## src/rtl/pds_pkg.sv

```systemverilog
// Shared types and constants for the 68030-to-PDS bus-cycle engine.
// Imported by the synchroniser and the cycle engine.
package pds_pkg;

    typedef enum logic [2:0] {
        IDLE,
        START,
        WAIT_DT,
        E_LOW,
        E_HIGH,
        ACK,
        BERR
    } cycleState_t;

    localparam logic [1:0] SIZ_LONG  = 2'b00;
    localparam logic [1:0] SIZ_BYTE  = 2'b01;
    localparam logic [1:0] SIZ_WORD  = 2'b10;
    localparam logic [1:0] SIZ_3BYTE = 2'b11;

    localparam logic [2:0] FC_CPU      = 3'h7;
    localparam logic [3:0] IACK_REGION = 4'hF;

    // Active-high {upper, lower} data strobe selection.
    function automatic logic [1:0] laneSelect(
        input logic       rnw,
        input logic [1:0] size,
        input logic       a0
    );
        logic upper;
        logic lower;
        upper = rnw | ~a0;
        lower = rnw | a0 | (size != SIZ_BYTE);
        return {upper, lower};
    endfunction

endpackage

```

## src/rtl/pds_sync.sv

```systemverilog
// Multi-stage synchroniser for one asynchronous PDS input,
// with single-cycle rise and fall pulses on the synced level.
module pds_sync
    import pds_pkg::*;
#(
    parameter int   STAGES    = 2,
    parameter logic RESET_VAL = 1'b1
) (
    input  logic cpuClock,
    input  logic npdsReset,
    input  logic asyncIn,
    output logic syncOut,
    output logic rise,
    output logic fall
);

    logic [STAGES-1:0] chain;
    logic              last;

    // Shift the input through the chain; keep the previous synced level.
    always_ff @(posedge cpuClock or negedge npdsReset) begin
        if (!npdsReset) begin
            chain <= {STAGES{RESET_VAL}};
            last  <= RESET_VAL;
        end else begin
            chain <= {chain[STAGES-2:0], asyncIn};
            last  <= chain[STAGES-1];
        end
    end

    assign syncOut = chain[STAGES-1];
    assign rise    = syncOut & ~last;
    assign fall    = ~syncOut & last;

endmodule

```

## src/rtl/pds_cycle_engine.sv

```systemverilog
// 68030-to-16-bit PDS bus-cycle engine: strobes, E-clock cycles,
// autovectored IACK and a bus-error watchdog from one state machine.
module pds_cycle_engine
    import pds_pkg::*;
#(
    parameter int          SYNC_STAGES    = 2,
    parameter int          TIMEOUT_CYCLES = 1024,
    parameter logic [15:0] PORT16_MASK    = 16'hFFE0
) (
    input  logic       cpuClock,
    input  logic       npdsReset,
    input  logic       busOwned,
    input  logic       ncpuAS,
    input  logic       ncpuDS,
    input  logic       cpuRnW,
    input  logic [1:0] cpuSize,
    input  logic       cpuA0,
    input  logic [3:0] cpuAddrHi,
    input  logic [2:0] cpuFC,
    input  logic       npdsDtack,
    input  logic       npdsVpa,
    input  logic       pdsClockE,
    output logic       npdsAs,
    output logic       npdsUds,
    output logic       npdsLds,
    output logic       npdsVma,
    output logic [1:0] ncpuDsack,
    output logic       ncpuAvec,
    output logic       ncpuBerr,
    output logic       nbufHiEn,
    output logic       nbufLoEn,
    output logic       bufDDir
);

    localparam int CW = (TIMEOUT_CYCLES > 2) ? $clog2(TIMEOUT_CYCLES) : 1;
    localparam logic [CW-1:0] TERMINAL = CW'(TIMEOUT_CYCLES - 1);

    cycleState_t state;
    cycleState_t nextState;

    logic [CW-1:0] watchdog;
    logic          isIack;
    logic          viaVpa;
    logic          eRiseSeen;
    logic [3:0]    regionHi;

    logic dtSync;
    logic dtRise;
    logic dtFall;
    logic vpaSync;
    logic vpaRise;
    logic vpaFall;
    logic eSync;
    logic eRise;
    logic eFall;

    logic       claim;
    logic       timeout;
    logic       inStrobe;
    logic       inBuf;
    logic       autoVec;
    logic [1:0] lanes;

    logic unusedSignals;
    assign unusedSignals = ^{ncpuDS, dtRise, dtFall, vpaRise, vpaFall};

    pds_sync #(.STAGES(SYNC_STAGES), .RESET_VAL(1'b1)) uDtack (
        .cpuClock (cpuClock),
        .npdsReset(npdsReset),
        .asyncIn  (npdsDtack),
        .syncOut  (dtSync),
        .rise     (dtRise),
        .fall     (dtFall)
    );

    pds_sync #(.STAGES(SYNC_STAGES), .RESET_VAL(1'b1)) uVpa (
        .cpuClock (cpuClock),
        .npdsReset(npdsReset),
        .asyncIn  (npdsVpa),
        .syncOut  (vpaSync),
        .rise     (vpaRise),
        .fall     (vpaFall)
    );

    pds_sync #(.STAGES(SYNC_STAGES), .RESET_VAL(1'b1)) uClockE (
        .cpuClock (cpuClock),
        .npdsReset(npdsReset),
        .asyncIn  (pdsClockE),
        .syncOut  (eSync),
        .rise     (eRise),
        .fall     (eFall)
    );

    assign claim = ~ncpuAS & busOwned &
                   ((cpuFC != FC_CPU) | (cpuAddrHi == IACK_REGION));
    assign timeout = (watchdog == TERMINAL);

    // State register.
    always_ff @(posedge cpuClock or negedge npdsReset) begin
        if (!npdsReset) begin
            state <= IDLE;
        end else begin
            state <= nextState;
        end
    end

    // Next state: abort > DTACK > timeout > VPA.
    always_comb begin
        nextState = state;
        unique case (state)
            IDLE: begin
                if (claim) nextState = START;
            end
            START: begin
                if (ncpuAS)       nextState = IDLE;
                else if (timeout) nextState = BERR;
                else              nextState = WAIT_DT;
            end
            WAIT_DT: begin
                if (ncpuAS)        nextState = IDLE;
                else if (!dtSync)  nextState = ACK;
                else if (timeout)  nextState = BERR;
                else if (!vpaSync) nextState = E_LOW;
            end
            E_LOW: begin
                if (ncpuAS)       nextState = IDLE;
                else if (timeout) nextState = BERR;
                else if (!eSync)  nextState = E_HIGH;
            end
            E_HIGH: begin
                if (ncpuAS)                  nextState = IDLE;
                else if (timeout)            nextState = BERR;
                else if (eRiseSeen && eFall) nextState = ACK;
            end
            ACK, BERR: begin
                if (ncpuAS) nextState = IDLE;
            end
            default: nextState = IDLE;
        endcase
    end

    // Watchdog and per-cycle context captured while idle.
    always_ff @(posedge cpuClock or negedge npdsReset) begin
        if (!npdsReset) begin
            watchdog  <= '0;
            isIack    <= 1'b0;
            viaVpa    <= 1'b0;
            eRiseSeen <= 1'b0;
            regionHi  <= '0;
        end else begin
            if (state == IDLE) begin
                watchdog <= '0;
                isIack   <= (cpuFC == FC_CPU);
                regionHi <= cpuAddrHi;
                viaVpa   <= 1'b0;
            end else begin
                if (inStrobe) watchdog <= watchdog + 1'b1;
                if (state == WAIT_DT && nextState == E_LOW) viaVpa <= 1'b1;
            end
            if (state != E_HIGH) eRiseSeen <= 1'b0;
            else if (eRise)      eRiseSeen <= 1'b1;
        end
    end

    // Output decode from the current state.
    always_comb begin
        lanes    = laneSelect(cpuRnW, cpuSize, cpuA0);
        inStrobe = (state == START) | (state == WAIT_DT) |
                   (state == E_LOW) | (state == E_HIGH);
        inBuf    = inStrobe | (state == ACK);
        autoVec  = (state == ACK) & isIack & viaVpa;
        npdsAs   = ~inBuf;
        npdsUds  = ~(inStrobe & lanes[1]);
        npdsLds  = ~(inStrobe & lanes[0]);
        npdsVma  = ~(state == E_HIGH);
        nbufHiEn = ~(inBuf & lanes[1]);
        nbufLoEn = ~(inBuf & lanes[0]);
        ncpuAvec = ~autoVec;
        ncpuBerr = ~(state == BERR);
        bufDDir  = cpuRnW;
        ncpuDsack = 2'b11;
        if (state == ACK && !autoVec) begin
            ncpuDsack = PORT16_MASK[regionHi] ? 2'b01 : 2'b10;
        end
    end

endmodule

```

## config.mk

```make
export PLATFORM = ihp-sg13g2
export DESIGN_NAME = pds_cycle_engine
export DESIGN_NICKNAME = d
export VERILOG_FILES = /design/src/rtl/pds_pkg.sv /design/src/rtl/pds_sync.sv /design/src/rtl/pds_cycle_engine.sv
export SDC_FILE = /design/constraint.sdc
export NUM_CORES = 1
export LEC_CHECK = 0
export BUFFER_PORTS_ARGS = -buffer_cell sg13g2_buf_2
export CORE_MARGIN = 35
export CORE_UTILIZATION = 51
export CTS_BUF_LIST = sg13g2_buf_4
export DETAILED_ROUTE_END_ITERATION = 6
export PLACE_DENSITY = 0.86
export SLEW_MARGIN = 20
export SYNTH_ARGS = -nofsm -noshare
export SYNTH_HDL_FRONTEND = slang
export SYNTH_SLANG_ARGS = --single-unit
```

## constraint.sdc

```tcl
create_clock -name cpuClock -period 1.2 [get_ports cpuClock]
set_clock_uncertainty 0.2 [all_clocks]
set_input_delay 0.12 -clock cpuClock [delete_from_list [all_inputs] [get_ports cpuClock]]
set_output_delay 0.12 -clock cpuClock [all_outputs]
set_load 0.02 [all_outputs]
```

# Word level (Yosys, flattened, before mapping)
# Memories as Yosys holds them, arrays and structs flattened.
# Cells that the tools add are included.
[word_totals] regBits=27 mem_bits_ro=16 inputBits=19 output_inout_bits=11 wordCells=89 n_memories=1
[mem_list] memory="(no name shown)" words=16 width=1 rd=1 rd_ports_with_merged_regs=0 wr=0 line="pds_cycle_engine.sv:183" text="ncpuDsack = PORT16_MASK[regionHi] ? 2'b01 : 2'b10;"
[op_classes] addsub=1 magnitude_cmp=1 eq_ne=13 mux=24 bitwise=30 n_reduce_logical=9
[op_table] op="3-bit two-way mux" count=14
[op_table] op="10-bit two-way mux" count=2
[op_table] op="3-bit one-hot mux with 6 select lines" count=1
[op_table] op="3-bit == test (second input constant)" count=4
[op_table] op="1-bit inverter" count=12
[op_table] op="10-bit by 1-bit adder with 10-bit output (second input constant)" count=1
[op_table] op="1-bit bitwise AND" count=10
[op_table] op="10-bit == test (second input constant)" count=1
[op_table] op="3-bit by 2-bit == test with 1-bit output (second input constant)" count=3
[op_table] op="1-bit OR" count=8
[op_table] op="3-bit != test (second input constant)" count=2
[op_table] op="2-bit nonzero test" count=3
[op_table] op="4-bit by 5-bit less-than comparator with 1-bit output (second input constant)" count=1
[op_table] op="1-bit two-way mux" count=5
[op_table] op="4-bit == test (second input constant)" count=1
[op_table] op="2-bit two-way mux" count=2
[op_table] op="3-bit by 1-bit == test with 1-bit output (second input constant)" count=1
[op_table] op="1-bit logical AND" count=3
[op_table] op="3-bit logical NOT" count=1
[op_table] op="2-bit by 1-bit != test with 1-bit output (second input constant)" count=1
[op_table] op="2-bit OR reduction" count=1
[op_table] op="1-bit logical NOT" count=1

# Depth between registers and ports, before layout
# Gate-level depths: netlist (run 1).
[depth] ltp_word=11 depth_mapped=6

# Hierarchy
# From an unflattened synthesis (run 1), not the netlist that was laid out.
[unflattened] cells_unflattened=162 area_unflattened_um2=2698.0
[modules_own_cells] module="pds_cycle_engine" instances=1 cells_each=141 area_each_um2=2148.2 seq_area_each_um2=979.8
[modules_own_cells] module="pds_sync" instances=3 cells_each=7 area_each_um2=183.3 seq_area_each_um2=147.0

# Worst setup path after synthesis (run 1)
# Ideal clock, no wire load.
[synth_timing] path_type="reg2reg" startpoint="register state[1]" endpoint="register viaVpa" setup_time_ns=0.127 arrival_ns=0.887 slack_ns=-0.014 stages_incl_launch_ff=7 period_less_slack_ns=1.214 cell_sequence="dfrbpq_1 -> buf_2 -> nor2_1 -> nand2_1 -> nand3_1 -> nand3_1 -> o21ai_1"
[synth_via] elab_chain_len=8 word_cells_on_any_way=25 cone_classes="eq/ne (7); mux (14); reduce/logical (4)"
[synth_rtl] element="from (decl)" line="pds_cycle_engine.sv:38" text="cycleState_t state;"
[synth_rtl] element="from (signal assigned)" line="pds_cycle_engine.sv:103" text="state <= nextState;"
[synth_rtl] element="3-bit two-way mux" line="pds_cycle_engine.sv:123" text="else if (!vpaSync) nextState = E_LOW;"
[synth_rtl] element="3-bit two-way mux" line="pds_cycle_engine.sv:122" text="else if (timeout) nextState = BERR;"
[synth_rtl] element="3-bit two-way mux" line="pds_cycle_engine.sv:121" text="else if (!dtSync) nextState = ACK;"
[synth_rtl] element="3-bit two-way mux" line="pds_cycle_engine.sv:120" text="if (ncpuAS) nextState = IDLE;"
[synth_rtl] element="3-bit one-hot mux with 6 select lines" line="pds_cycle_engine.sv:110" text="unique case (state)"
[synth_rtl] element="3-bit by 2-bit == test with 1-bit output" line="pds_cycle_engine.sv:158" text="if (state == WAIT_DT && nextState == E_LOW) viaVpa <= 1'b1;"
[synth_rtl] element="1-bit logical AND" line="pds_cycle_engine.sv:158"
[synth_rtl] element="2-bit nonzero test (no source line)"
[synth_rtl] element="to (signal assigned)" line="pds_cycle_engine.sv:147" text="viaVpa <= 1'b0;"
[synth_rtl] element="to (signal assigned)" line="pds_cycle_engine.sv:155" text="viaVpa <= 1'b0;"
[synth_rtl] element="to (signal assigned)" line="pds_cycle_engine.sv:158"
[synth_rtl] element="to (decl)" line="pds_cycle_engine.sv:43" text="logic viaVpa;"
# Parallel ways exist; a longest one is shown, timed or not.
# A chain may end at the register's enable or synchronous reset.

# Final worst setup path (run 1)
[layout_timing] startpoint="register state[1]" endpoint="register watchdog[6]"
[layout_via] elab_chain_len=5 word_cells_on_any_way=10 cone_classes="eq/ne (4); mux (1); bitwise (3); reduce/logical (2)"
[layout_rtl] element="3-bit by 1-bit == test with 1-bit output or 3-bit by 2-bit == test with 1-bit output (tied branches)" line="pds_cycle_engine.sv:168" text="inStrobe = (state == START) | (state == WAIT_DT) |"
[layout_rtl] element="1-bit OR (2 in a row)" line="pds_cycle_engine.sv:168"
[layout_rtl] element="1-bit OR" line="pds_cycle_engine.sv:169" text="(state == E_LOW) | (state == E_HIGH);"
[layout_rtl] element="2-bit nonzero test (no source line)"
[layout_rtl] element="to (signal assigned)" line="pds_cycle_engine.sv:157" text="if (inStrobe) watchdog <= watchdog + 1'b1;"
[layout_rtl] element="to (decl)" line="pds_cycle_engine.sv:41" text="logic [CW-1:0] watchdog;"
# Parallel ways exist; a longest one is shown, timed or not.

==> flow_summary_export.csv, run 1 <==
group,metric,value,unit
run_status,status,"finished with violations",
run_status,failed_checks,"negative setup slack",
synth,ys_warn_count,1,
place,port_buffers,28,
floorplanning,dieArea,19500,µm²
routing,wl_per_cell,25.7,µm
worst_setup_path,ff2ff_setup_slack,-0.10,ns
min_path,whs_endpoint,"uDtack.chain[1]",
cells_and_area,drive_gt1_share,28.3,%
worst_setup_path,r2r_end,"watchdog[6]",
global_routing,grt_pass1_vias,1368,
floorplanning,taps,0,
sta,grt_setup_unrepaired,"true",
routing,wl_metal3,2350,µm
synth,synth_fp_nets,169,
power_and_ir_drop,irDropWorstVdd,0.00359,V
floorplanning,io_pins,30,
clocking,numClockSinks,27,
global_routing,grt_max_degree,9,
worst_setup_path,critPathCaptureType,"flop",
cells_and_area,multiInputGateArea,1120,µm²
synth,syn_avg_cell_area,16.5,µm²
floorplanning,die_h,140,µm
worst_setup_path,start_kind,"flop",
power_and_ir_drop,power_density,527,nW/µm²
global_routing,grt_usage,4.25,%
floorplanning,initial_core_util,55.5,%
floorplanning,die-width,140,µm
sta,fmax,767,MHz
job,cap_violations,0,
worst_setup_path,required,1.08,ns
routing,via_per_inst,5.99,
routing,first_pass_iters,4,
worst_setup_path,arrival,1.18,ns
synth,ys_seq_area_share,53.3,%
synth,netlist_instances,150,
worst_setup_path,cpLargestDelayFamily,"simple AND/OR/NAND/NOR gates",
routing,ant_nets,0,
place,dp_cells,208,
min_path,holdPathStages,0,
sta,setup_viol,15,
synth,synth_cell_types,27,
sta,drv_fanout,0,
sta,period_minus_slack,1.30,ns
synth,ys_seq_elements,27,
worst_setup_path,critPathBufInv,1,
power_and_ir_drop,leakagePower,91.6,nW
clocking,clockRootBuffer,"buf_4",
cells_and_area,n_antenna_cell,0,
worst_setup_path,path_max_fanout,5,
routing,drt_wl_total,6100,µm
sta,worstMarginPinSlew,0.215,ns
worst_setup_path,rr_worst_depth,6,
clocking,path_clk_slew,0.05,ns
sta,setup_slack,-0.104,ns
synth,syn-cell-area,2480,µm²
clocking,insertion_delay,0.20,ns
routing,drtIter0Drc,88,
clocking,htree_levels,2,
clocking,cts_tree,"done",
clocking,cts_buffers,5,
floorplanning,num_rows,17,
sta,relSlewSlack,91.4,%
cells_and_area,fill_cells,165,
min_path,holdCritStartpoint,"uDtack.chain[0]",
routing,vias,1419,
clocking,clk_path_buf_depth,2,
cells_and_area,regArea,1340,µm²
routing,routed-wl-metal4,551,µm
floorplanning,core-area,4470,µm²
worst_setup_path,critPathSlowestCell,"dfrbpq_2",
global_routing,grt_pass1_wl,9190,µm
global_routing,grt-ovfl-total,0,
sta,final_hold_viol_count,0,
worst_setup_path,r2r-start,"state[1]",
min_path,hp-class,"reg2reg",
cells_and_area,fin_cells,237,
worst_setup_path,slowest_delay,0.22,ns
worst_setup_path,critPathKind,"reg2reg",
cells_and_area,areaGrowthSynthToFinish,40.9,%
place,hpwl,4270,µm
routing,route.layer.metal2.wl,3190,µm
power_and_ir_drop,finalPower,1.84,mW
routing,drc_errors,0,
sta,finalMaxSlewViolations,0,
worst_setup_path,crit_chain,"o21ai_1, buf_1, and2_1, nand4_1, xor2_1, nor2_1",
sta,finalCritPeriodShare,109,%
place,finalWeightedCongestion,0.564,
cells_and_area,nNetsFinal,257,
global_routing,antenna_found_initial,0,
## synth_stat cells
cell type	n	share of area (%)
dfrbpq_1	27	53
nand2_1	15	4.4
nor2_1	14	4.1
inv_1	12	2.6
a21oi_1	10	3.7
o21ai_1	9	3.3
nand2b_1	7	2.6
nand3_1	7	2.6
nand4_1	6	2.6
buf_1	4	1.2
mux2_1	4	2.9
nor2b_1	4	1.5
xnor2_1	4	2.3
xor2_1	4	2.3
nand3b_1	3	1.5
nor3_1	3	1.1
or3_1	3	1.5
a21o_1	2	1.0
a22oi_1	2	0.87
and2_1	2	0.73
or2_1	2	0.73
a221oi_1	1	0.58
and3_1	1	0.51
buf_2	1	0.37
nor3_2	1	0.66
nor4_1	1	0.44
or4_1	1	0.58
## layer usage
metal,track usage [%],up-vias,share of wire [%]
Metal5,0,-,0
Metal4,0.227,0,9.0
Metal3,6.15,80,39
Metal2,11.2,634,52
Metal1,-,705,-
## cells by family after synthesis
| kind of cell | Yosys count | synth area share [%] |
|---|---|---|
| flops | 27 | 53.3 |
| compound gates | 24 | 9.43 |
| simple gates | 70 | 25.5 |
| buf+inv | 17 | 4.17 |
| mux | 4 | 2.92 |
| xor+xnor | 8 | 4.68 |
## sequential cells by signal, summed over array words and instances, names as in the netlist, 2 cells and up
| register | count |
|---|---|
| watchdog | 10 |
| state | 3 |
| regionHi | 4 |
| uDtack.chain | 2 |
| uVpa.chain | 2 |
| uClockE.chain | 2 |
## how the worst max path moves through the flow
stage,startpoint,cells past startpoint,to
6_report,state[1],6,watchdog[6]
5_1_grt,state[1],5,npdsUds
4_1_cts,state[0],5,npdsLds
3_5_place_dp,state[0],5,watchdog[6]
3_3_place_gp,state[0],6,viaVpa
2_1_floorplan,state[0],5,watchdog[8]
## through the flow
step | setup TNS, ns | instance area, µm² | hold slack, ns | util, % | setup WS, ns
floorplan | 0 | 2490 | -0.0292 | - | 0.00898
global placement | 0 | 3010 | -0.0156 | 67.2 | 0.00447
detailed placement | -0.0941 | 3010 | -0.0158 | 67.2 | -0.0225
CTS | -0.478 | 3430 | 0.00337 | 76.6 | -0.0590
global route | -2.13 | 3500 | 0.00949 | 78.2 | -0.172
finish | -0.902 | 3500 | 0.00183 | 78.2 | -0.104
## cells in the final DEF, fill, tap and decap left out, drive strengths merged, types with 3 or more instances in the layout
cell type,synthesis,routed
dlygate4sd2,0,4
xor2,4,4
buf,5,78
o21ai,9,9
xnor2,4,4
nand2,15,15
nor3,4,4
nor2,14,14
a21oi,10,10
nand2b,7,7
or3,3,3
nand3,7,7
nand4,6,6
dfrbpq,27,27
dlygate4sd3,0,9
nand3b,3,3
nor2b,4,4
mux2,4,4
inv,12,13
## power breakdown
part           internal [mW]  switching [mW]
Combinational          0.119           0.108
Sequential              1.25          0.0169
Clock                  0.157           0.194
## area by class of cell
class	instances	area share, %
Clock buffer	5	2.08
Clock inverter	1	0.156
Inverter	12	1.92
Multi-Input combinational cell	106	32.0
Sequential cell	27	38.2
Timing Repair Buffer	86	25.6
## repair_timing
action                                 in CTS  in global routing
setup endpoints to repair                  17                 26
endpoints found under the hold margin      15                  0
gates resized for setup                    19                 20
setup buffers                               9                  9
pin swaps                                  11                 14
gates cloned                                0                  0
hold buffers                               13                  0
Note: power is estimated with default switching activity, not from simulation.
==> inputs of run 2 (changes only) <==
--- a/config.mk
+++ b/config.mk
@@ -5,12 +5,15 @@
 export SDC_FILE = /design/constraint.sdc
 export NUM_CORES = 1
 export LEC_CHECK = 0
+export ABC_AREA = 1
 export BUFFER_PORTS_ARGS = -buffer_cell sg13g2_buf_2
+export CELL_PAD_IN_SITES_DETAIL_PLACEMENT = 0
+export CELL_PAD_IN_SITES_GLOBAL_PLACEMENT = 1
 export CORE_MARGIN = 35
-export CORE_UTILIZATION = 51
+export CORE_UTILIZATION = 39
 export CTS_BUF_LIST = sg13g2_buf_4
 export DETAILED_ROUTE_END_ITERATION = 6
-export PLACE_DENSITY = 0.86
+export PLACE_DENSITY = 0.85
 export SLEW_MARGIN = 20
 export SYNTH_ARGS = -nofsm -noshare
 export SYNTH_HDL_FRONTEND = slang
==> flow_summary_export.csv, run 2 <==
group,metric,value,unit
min_path,holdCritStartpoint,"uVpa.chain[0]",
routing,drc_errors,0,
synth,synth_common_cells,"dfrbpq_1, inv_1, nand2_1, nor2_1",
sta,setup_viol,11,
global_routing,grt_max_degree,9,
synth,synthFlopType,"dfrbpq_1",
place,port_buffers,28,
synth,ys_warn_count,1,
routing,drtIter0Drc,50,
floorplanning,initial_core_util,41.0,%
sta,fmax,769,MHz
sta,final_hold_viol_count,1,
sta,worstMarginPinSlew,0.229,ns
worst_setup_path,start_kind,"flop",
cells_and_area,fin_util,59.1,%
power_and_ir_drop,p_int,1.74,mW
synth,syn_avg_cell_area,15.4,µm²
worst_setup_path,r2r-start,"state[2]",
worst_setup_path,critPathKind,"reg2out",
place,hpwl,4110,µm
routing,ant_nets,0,
cells_and_area,areaGrowthSynthToFinish,44.1,%
clocking,htree_levels,2,
worst_setup_path,r2r_end,"watchdog[7]",
synth,synthMuxAreaShare,3.72,%
synth,synth_fp_nets,177,
sta,drv_fanout,0,
routing,via_per_inst,5.13,
cells_and_area,fin_area,3520,µm²
cells_and_area,drive_gt1_share,32.7,%
routing,wl_per_cell,21.5,µm
power_and_ir_drop,clkPwrFrac,15.4,%
job,cap_violations,0,
clocking,cts_buffers,5,
synth,synth.most_common_cell,"dfrbpq_1",
synth,synth_simple_gate_area_share,27.0,%
worst_setup_path,path_max_fanout,3,
worst_setup_path,critPathBufInv,4,
worst_setup_path,crit_chain,"nor2_2, buf_1, xnor2_1, inv_1, nor2_2, inv_2, o21ai_1, buf_2",
cells_and_area,largest_registers,"watchdog: 10 flops, regionHi: 4 flops, state: 3 flops",
min_path,hp-class,"reg2reg",
clocking,path_clk_slew,0.05,ns
run_status,failed_checks,"negative hold slack, negative setup slack",
sta,grt_setup_unrepaired,"true",
global_routing,grt_usage,3.23,%
synth,synth_compound_area_share,7.73,%
sta,setup-tns-final,-0.567,ns
clocking,clk_path_buf_depth,2,
synth,yosysTopAreaCell,"dfrbpq_1",
global_routing,grt_pass1_wl,8090,µm
cells_and_area,largest_register_ff_count,10,
worst_setup_path,cpLargestDelayFamily,"buffers and inverters",
cells_and_area,final_cell_mix,"buf_1, buf_2, dfrbpq_1",
floorplanning,num_rows,20,
run_status,status,"finished with violations",
synth,synthTopCellsByArea,"dfrbpq_1, nand2_1, inv_1",
worst_setup_path,required,0.88,ns
worst_setup_path,arrival,0.98,ns
power_and_ir_drop,power_density,628,nW/µm²
sta,finalCritPeriodShare,108,%
cells_and_area,regMostFlops,"watchdog",
place,post-place-ws,-0.0655,ns
synth,ys_seq_elements,27,
power_and_ir_drop,power_switching,0.465,mW
sta,finalMaxSlewViolations,0,
sta,setup_slack,-0.100,ns
sta,relSlewSlack,90.8,%
power_and_ir_drop,switching_share,21.1,%
min_path,whs_endpoint,"uVpa.chain[1]",
synth,synth_xor_area_share,0.595,%
min_path,holdPathStages,0,
place,post_dp_cell_area,2880,µm²
power_and_ir_drop,irDropWorstVdd,0.00682,V
synth,yosysTopAreaCellShare,54.2,%
power_and_ir_drop,leakagePower,176,nW
synth,synth_comb_area_leader,"simple AND/OR/NAND/NOR gates",
power_and_ir_drop,p_comb_share,23.6,%
clocking,numClockSinks,27,
global_routing,antenna_found_initial,0,
sta,whs,-0.00133,ns
cells_and_area,final_common_cell,"buf_1",
place,finalWeightedCongestion,0.528,
power_and_ir_drop,seqPwrFrac,61.0,%
floorplanning,dieArea,22200,µm²
worst_setup_path,slowest_delay,0.20,ns
sta,period_minus_slack,1.30,ns
clocking,insertion_delay,0.19,ns
worst_setup_path,ff2ff_setup_slack,-0.07,ns
routing,drt_wl_total,5460,µm
floorplanning,taps,0,
synth,synth_cell_types,21,
floorplanning,die_h,149,µm
worst_setup_path,rr_worst_depth,10,
floorplanning,die-width,149,µm
cells_and_area,nNetsFinal,274,
worst_setup_path,cp_common_cell,"nor2_2",
routing,vias,1304,
synth,ys_seq_area_share,54.2,%
routing,first_pass_iters,4,
cells_and_area,n_antenna_cell,0,
synth,netlist_instances,158,
floorplanning,core-area,5950,µm²
floorplanning,io_pins,30,
global_routing,grt-ovfl-total,0,
synth,syn-cell-area,2440,µm²
worst_setup_path,critPathSlowestCell,"dfrbpq_2",
global_routing,grt_pass1_vias,1329,
worst_setup_path,critPathCaptureType,"output port",
clocking,clockRootBuffer,"buf_4",
clocking,cts_tree,"done",
## run 2: cell count changes after synthesis, moves of 3 or more
cell and delta:
inv_1 +13, nand2_1 +8, nor2_2 +6, nand2b_1 -5, nand4_1 -5, nand2_2 +4, nor3_1 +4, xor2_1 -4
nand3_1 +3, nand3b_1 -3, nor2b_1 +3, o21ai_1 -3, or3_1 -3, xnor2_1 -3
## run 2: power by group through the flow
stage | clock (mW) | combinational [mW] | sequential (mW)
2_1_floorplan | 0 | 0.217 | 1.35
3_3_place_gp | 0 | 0.357 | 1.36
3_5_place_dp | 0 | 0.377 | 1.36
4_1_cts | 0.353 | 0.453 | 1.35
5_1_grt | 0.382 | 0.567 | 1.35
6_report | 0.340 | 0.521 | 1.35
## run 2: worst max path at each step
stage | from | to | cells past startpoint
2_1_floorplan | state[0] | watchdog[7] | 9
3_5_place_dp | watchdog[2] | viaVpa | 10
6_report | state[0] | nbufHiEn | 8
5_1_grt | state[0] | nbufHiEn | 8
4_1_cts | state[0] | nbufHiEn | 8
3_3_place_gp | watchdog[2] | viaVpa | 10
## run 2: worst register-to-register path, stage delays in order (launching register included)
cell and delay, ns:
dfrbpq_2 0.20, inv_4 0.04, buf_1 0.12, nor2_2 0.07, nor2_2 0.08, nand2_2 0.06, nor2b_2 0.07, nand2_2 0.06
inv_2 0.04, nand2_2 0.06, a221oi_1 0.12
## run 2: cell type report
| type | instances | area, µm² |
|---|---|---|
| repair buffers | 92 | 922 |
| multi-input cells | 102 | 1020 |
| flip-flops and latches | 27 | 1330 |
| fillers | 319 | 2430 |
| clock inverters | 1 | 5.44 |
| clock buffers | 5 | 72.6 |
| inverters | 27 | 169 |
## run 2: routing by layer
| layer | wire (µm) | part of all wire (%) | global-route usage (%) |
|---|---|---|---|
| Metal2 | 2880 | 53 | 7.70 |
| Metal4 | 80 | 1.5 | 0 |
| Metal5 | 0 | 0 | 0 |
| Metal3 | 2500 | 46 | 5.46 |
## run 2: through the flow
step                      std cells  total power [mW]  hold WS, ns
after floorplan                 158              1.57      -0.0292
after global placement          212              1.71      -0.0155
after detailed placement        212              1.74      -0.0144
after CTS                       245              2.15      0.00139
after global routing            254              2.30      0.00534
final                           254              2.21     -0.00133
## run 2: what timing repair did
item                                    4_1_cts  5_1_grt
pin swaps                                     5        7
resized for setup                            18       25
hold buffers                                 12        0
setup buffers                                15       10
hold endpoints to repair                     18        0
endpoints found under the setup margin       17       19
## run 2: logic make-up (layout without fill, tap and decap cells)
family / count (synthesis) / after routing
compound gates: 19 / 19
simple gates: 77 / 77
xor+xnor: 1 / 1
mux: 5 / 5
flops: 27 / 27
buf+inv: 29 / 125
==> inputs of run 3 (changes only) <==
--- a/config.mk
+++ b/config.mk
@@ -13,7 +13,7 @@
 export CORE_UTILIZATION = 39
 export CTS_BUF_LIST = sg13g2_buf_4
 export DETAILED_ROUTE_END_ITERATION = 6
-export PLACE_DENSITY = 0.85
+export PLACE_DENSITY = 0.84
 export SLEW_MARGIN = 20
 export SYNTH_ARGS = -nofsm -noshare
 export SYNTH_HDL_FRONTEND = slang
==> flow_summary_export.csv, run 3 (synthesized netlist as in run 2, its figures left out) <==
group,metric,value,unit
cells_and_area,final_cell_mix,"buf_2, buf_1, dfrbpq_1",
clocking,htree_levels,2,
sta,setup-tns-final,-0.815,ns
worst_setup_path,ff2ff_setup_slack,-0.11,ns
routing,drtIter0Drc,48,
clocking,path_clk_slew,0.05,ns
cells_and_area,multiInputGateArea,1020,µm²
cells_and_area,n_antenna_cell,0,
place,port_buffers,28,
routing,wl_per_cell,22.0,µm
clocking,clk_path_buf_depth,2,
floorplanning,die-width,149,µm
min_path,holdPathStages,0,
floorplanning,num_rows,20,
cells_and_area,fill_cells,342,
min_path,holdCritStartpoint,"uDtack.chain[0]",
routing,via_per_inst,5.22,
floorplanning,die_h,149,µm
routing,first_pass_iters,4,
run_status,status,"finished with violations",
worst_setup_path,rr_worst_depth,11,
cells_and_area,nNetsFinal,263,
job,cap_violations,0,
sta,final_hold_viol_count,1,
worst_setup_path,required,1.08,ns
cells_and_area,final_common_cell,"buf_2",
global_routing,grt_max_degree,9,
cells_and_area,fin_cells,243,
cells_and_area,largest_register_ff_count,10,
cells_and_area,fin_area,3400,µm²
sta,worstMarginPinSlew,0.222,ns
routing,ant_nets,0,
floorplanning,dieArea,22200,µm²
floorplanning,initial_core_util,41.0,%
clocking,cts_buffers,5,
power_and_ir_drop,irDropWorstVdd,0.00531,V
worst_setup_path,r2r-start,"state[1]",
sta,fmax,762,MHz
cells_and_area,regMostFlops,"watchdog",
global_routing,grt-ovfl-total,0,
routing,wl_metal3,2420,µm
global_routing,antenna_found_initial,0,
sta,whs,-0.000136,ns
power_and_ir_drop,leakagePower,178,nW
sta,setup_viol,12,
worst_setup_path,path_max_fanout,4,
routing,drc_errors,0,
floorplanning,taps,0,
global_routing,grt_pass1_vias,1228,
cells_and_area,drive_gt1_share,32.1,%
sta,finalCritPeriodShare,109,%
worst_setup_path,critPathKind,"reg2reg",
place,hpwl,4140,µm
clocking,insertion_delay,0.20,ns
sta,setup_slack,-0.113,ns
sta,finalMaxSlewViolations,0,
clocking,cts_tree,"done",
cells_and_area,largest_registers,"watchdog: 10 flops, regionHi: 4 flops, state: 3 flops",
floorplanning,core-area,5950,µm²
min_path,hp-class,"reg2reg",
run_status,failed_checks,"negative hold slack, negative setup slack",
clocking,numClockSinks,27,
min_path,whs_endpoint,"uDtack.chain[1]",
routing,route.layer.metal2.wl,2810,µm
cells_and_area,regArea,1330,µm²
worst_setup_path,critPathCaptureType,"flop",
place,dp_cells,214,
routing,drt_wl_total,5340,µm
place,post_dp_cell_area,2900,µm²
worst_setup_path,arrival,1.19,ns
worst_setup_path,r2r_end,"viaVpa",
routing,vias,1268,
sta,period_minus_slack,1.31,ns
sta,grt_setup_unrepaired,"true",
global_routing,grt_pass1_wl,7770,µm
routing,top_layer,"Metal4",
sta,relSlewSlack,91.2,%
floorplanning,io_pins,30,
worst_setup_path,start_kind,"flop",
place,finalWeightedCongestion,0.541,
global_routing,grt_usage,3.16,%
power_and_ir_drop,power_density,641,nW/µm²
clocking,clockRootBuffer,"buf_4",
routing,routed-wl-metal4,109,µm
cells_and_area,areaGrowthSynthToFinish,39.4,%
sta,drv_fanout,0,
run 3: cell count changes in the layout (fill, tap and decap cells not counted), sizes merged:
cell / previous run / this run
buf: 85 / 75
dlygate4sd3: 12 / 11
run 3: worst max-delay path, stage by stage, from the launching register on:
cell and delay (ns):
dfrbpq_2 0.21, buf_2 0.08, buf_1 0.06, nand3_1 0.12, nor2_2 0.12, nor2_2 0.05
nor2b_2 0.09, nand2_2 0.03, nand3_1 0.06, nor2b_1 0.07, nor2b_1 0.04, nor2b_1 0.04
run 3: power breakdown:
| part | switching, mW | total, mW | internal (mW) |
|---|---|---|---|
| Combinational | 0.239 | 0.487 | 0.248 |
| Sequential | 0.0314 | 1.35 | 1.32 |
| Clock | 0.188 | 0.345 | 0.157 |
run 3: per-stage QoR:
stage                     utilization (%)  setup WS [ns]  hold WS, ns  total power [mW]
after CTS                            54.5         -0.104      0.00194              2.12
final                                57.2         -0.113    -0.000136              2.18
after global placement               48.8        -0.0276      -0.0159              1.71
after detailed placement             48.8        -0.0412      -0.0116              1.73
after global routing                 57.2         -0.214      0.00324              2.27
after floorplan                         -         0.0206      -0.0292              1.57
run 3: worst max-delay path by stage:
| stage | endpoint | slack, ns | start |
|---|---|---|---|
| after floorplan | watchdog[7] | 0.02 | state[0] |
| after global placement | viaVpa | -0.03 | state[1] |
| after detailed placement | watchdog[7] | -0.04 | watchdog[2] |
| after CTS | nbufHiEn | -0.10 | state[1] |
| after global routing | viaVpa | -0.21 | state[1] |
| final | viaVpa | -0.11 | state[1] |
run 3: timing repair:
| item | in CTS | in global routing |
|---|---|---|
| hold buffers | 11 | 0 |
| setup buffers | 6 | 7 |
| endpoints found under the hold margin | 16 | 0 |
| endpoints found under the setup margin | 11 | 23 |
| gates resized for setup | 11 | 22 |
| pin swaps | 2 | 10 |
run 3: cell type report:
cell class	count	share of cell area [%]
sequential	27	39.0
clock inverter	1	0.160
inverter	27	4.69
multi-input combinational	102	30.0
timing repair buffer	81	23.9
clock buffer	5	2.13
run 3: per-layer routing:
layer | global-route usage [%] | vias to the layer above
Metal5 | 0 | -
Metal2 | 7.66 | 555
Metal4 | 0 | 0
Metal1 | - | 695
Metal3 | 5.22 | 18
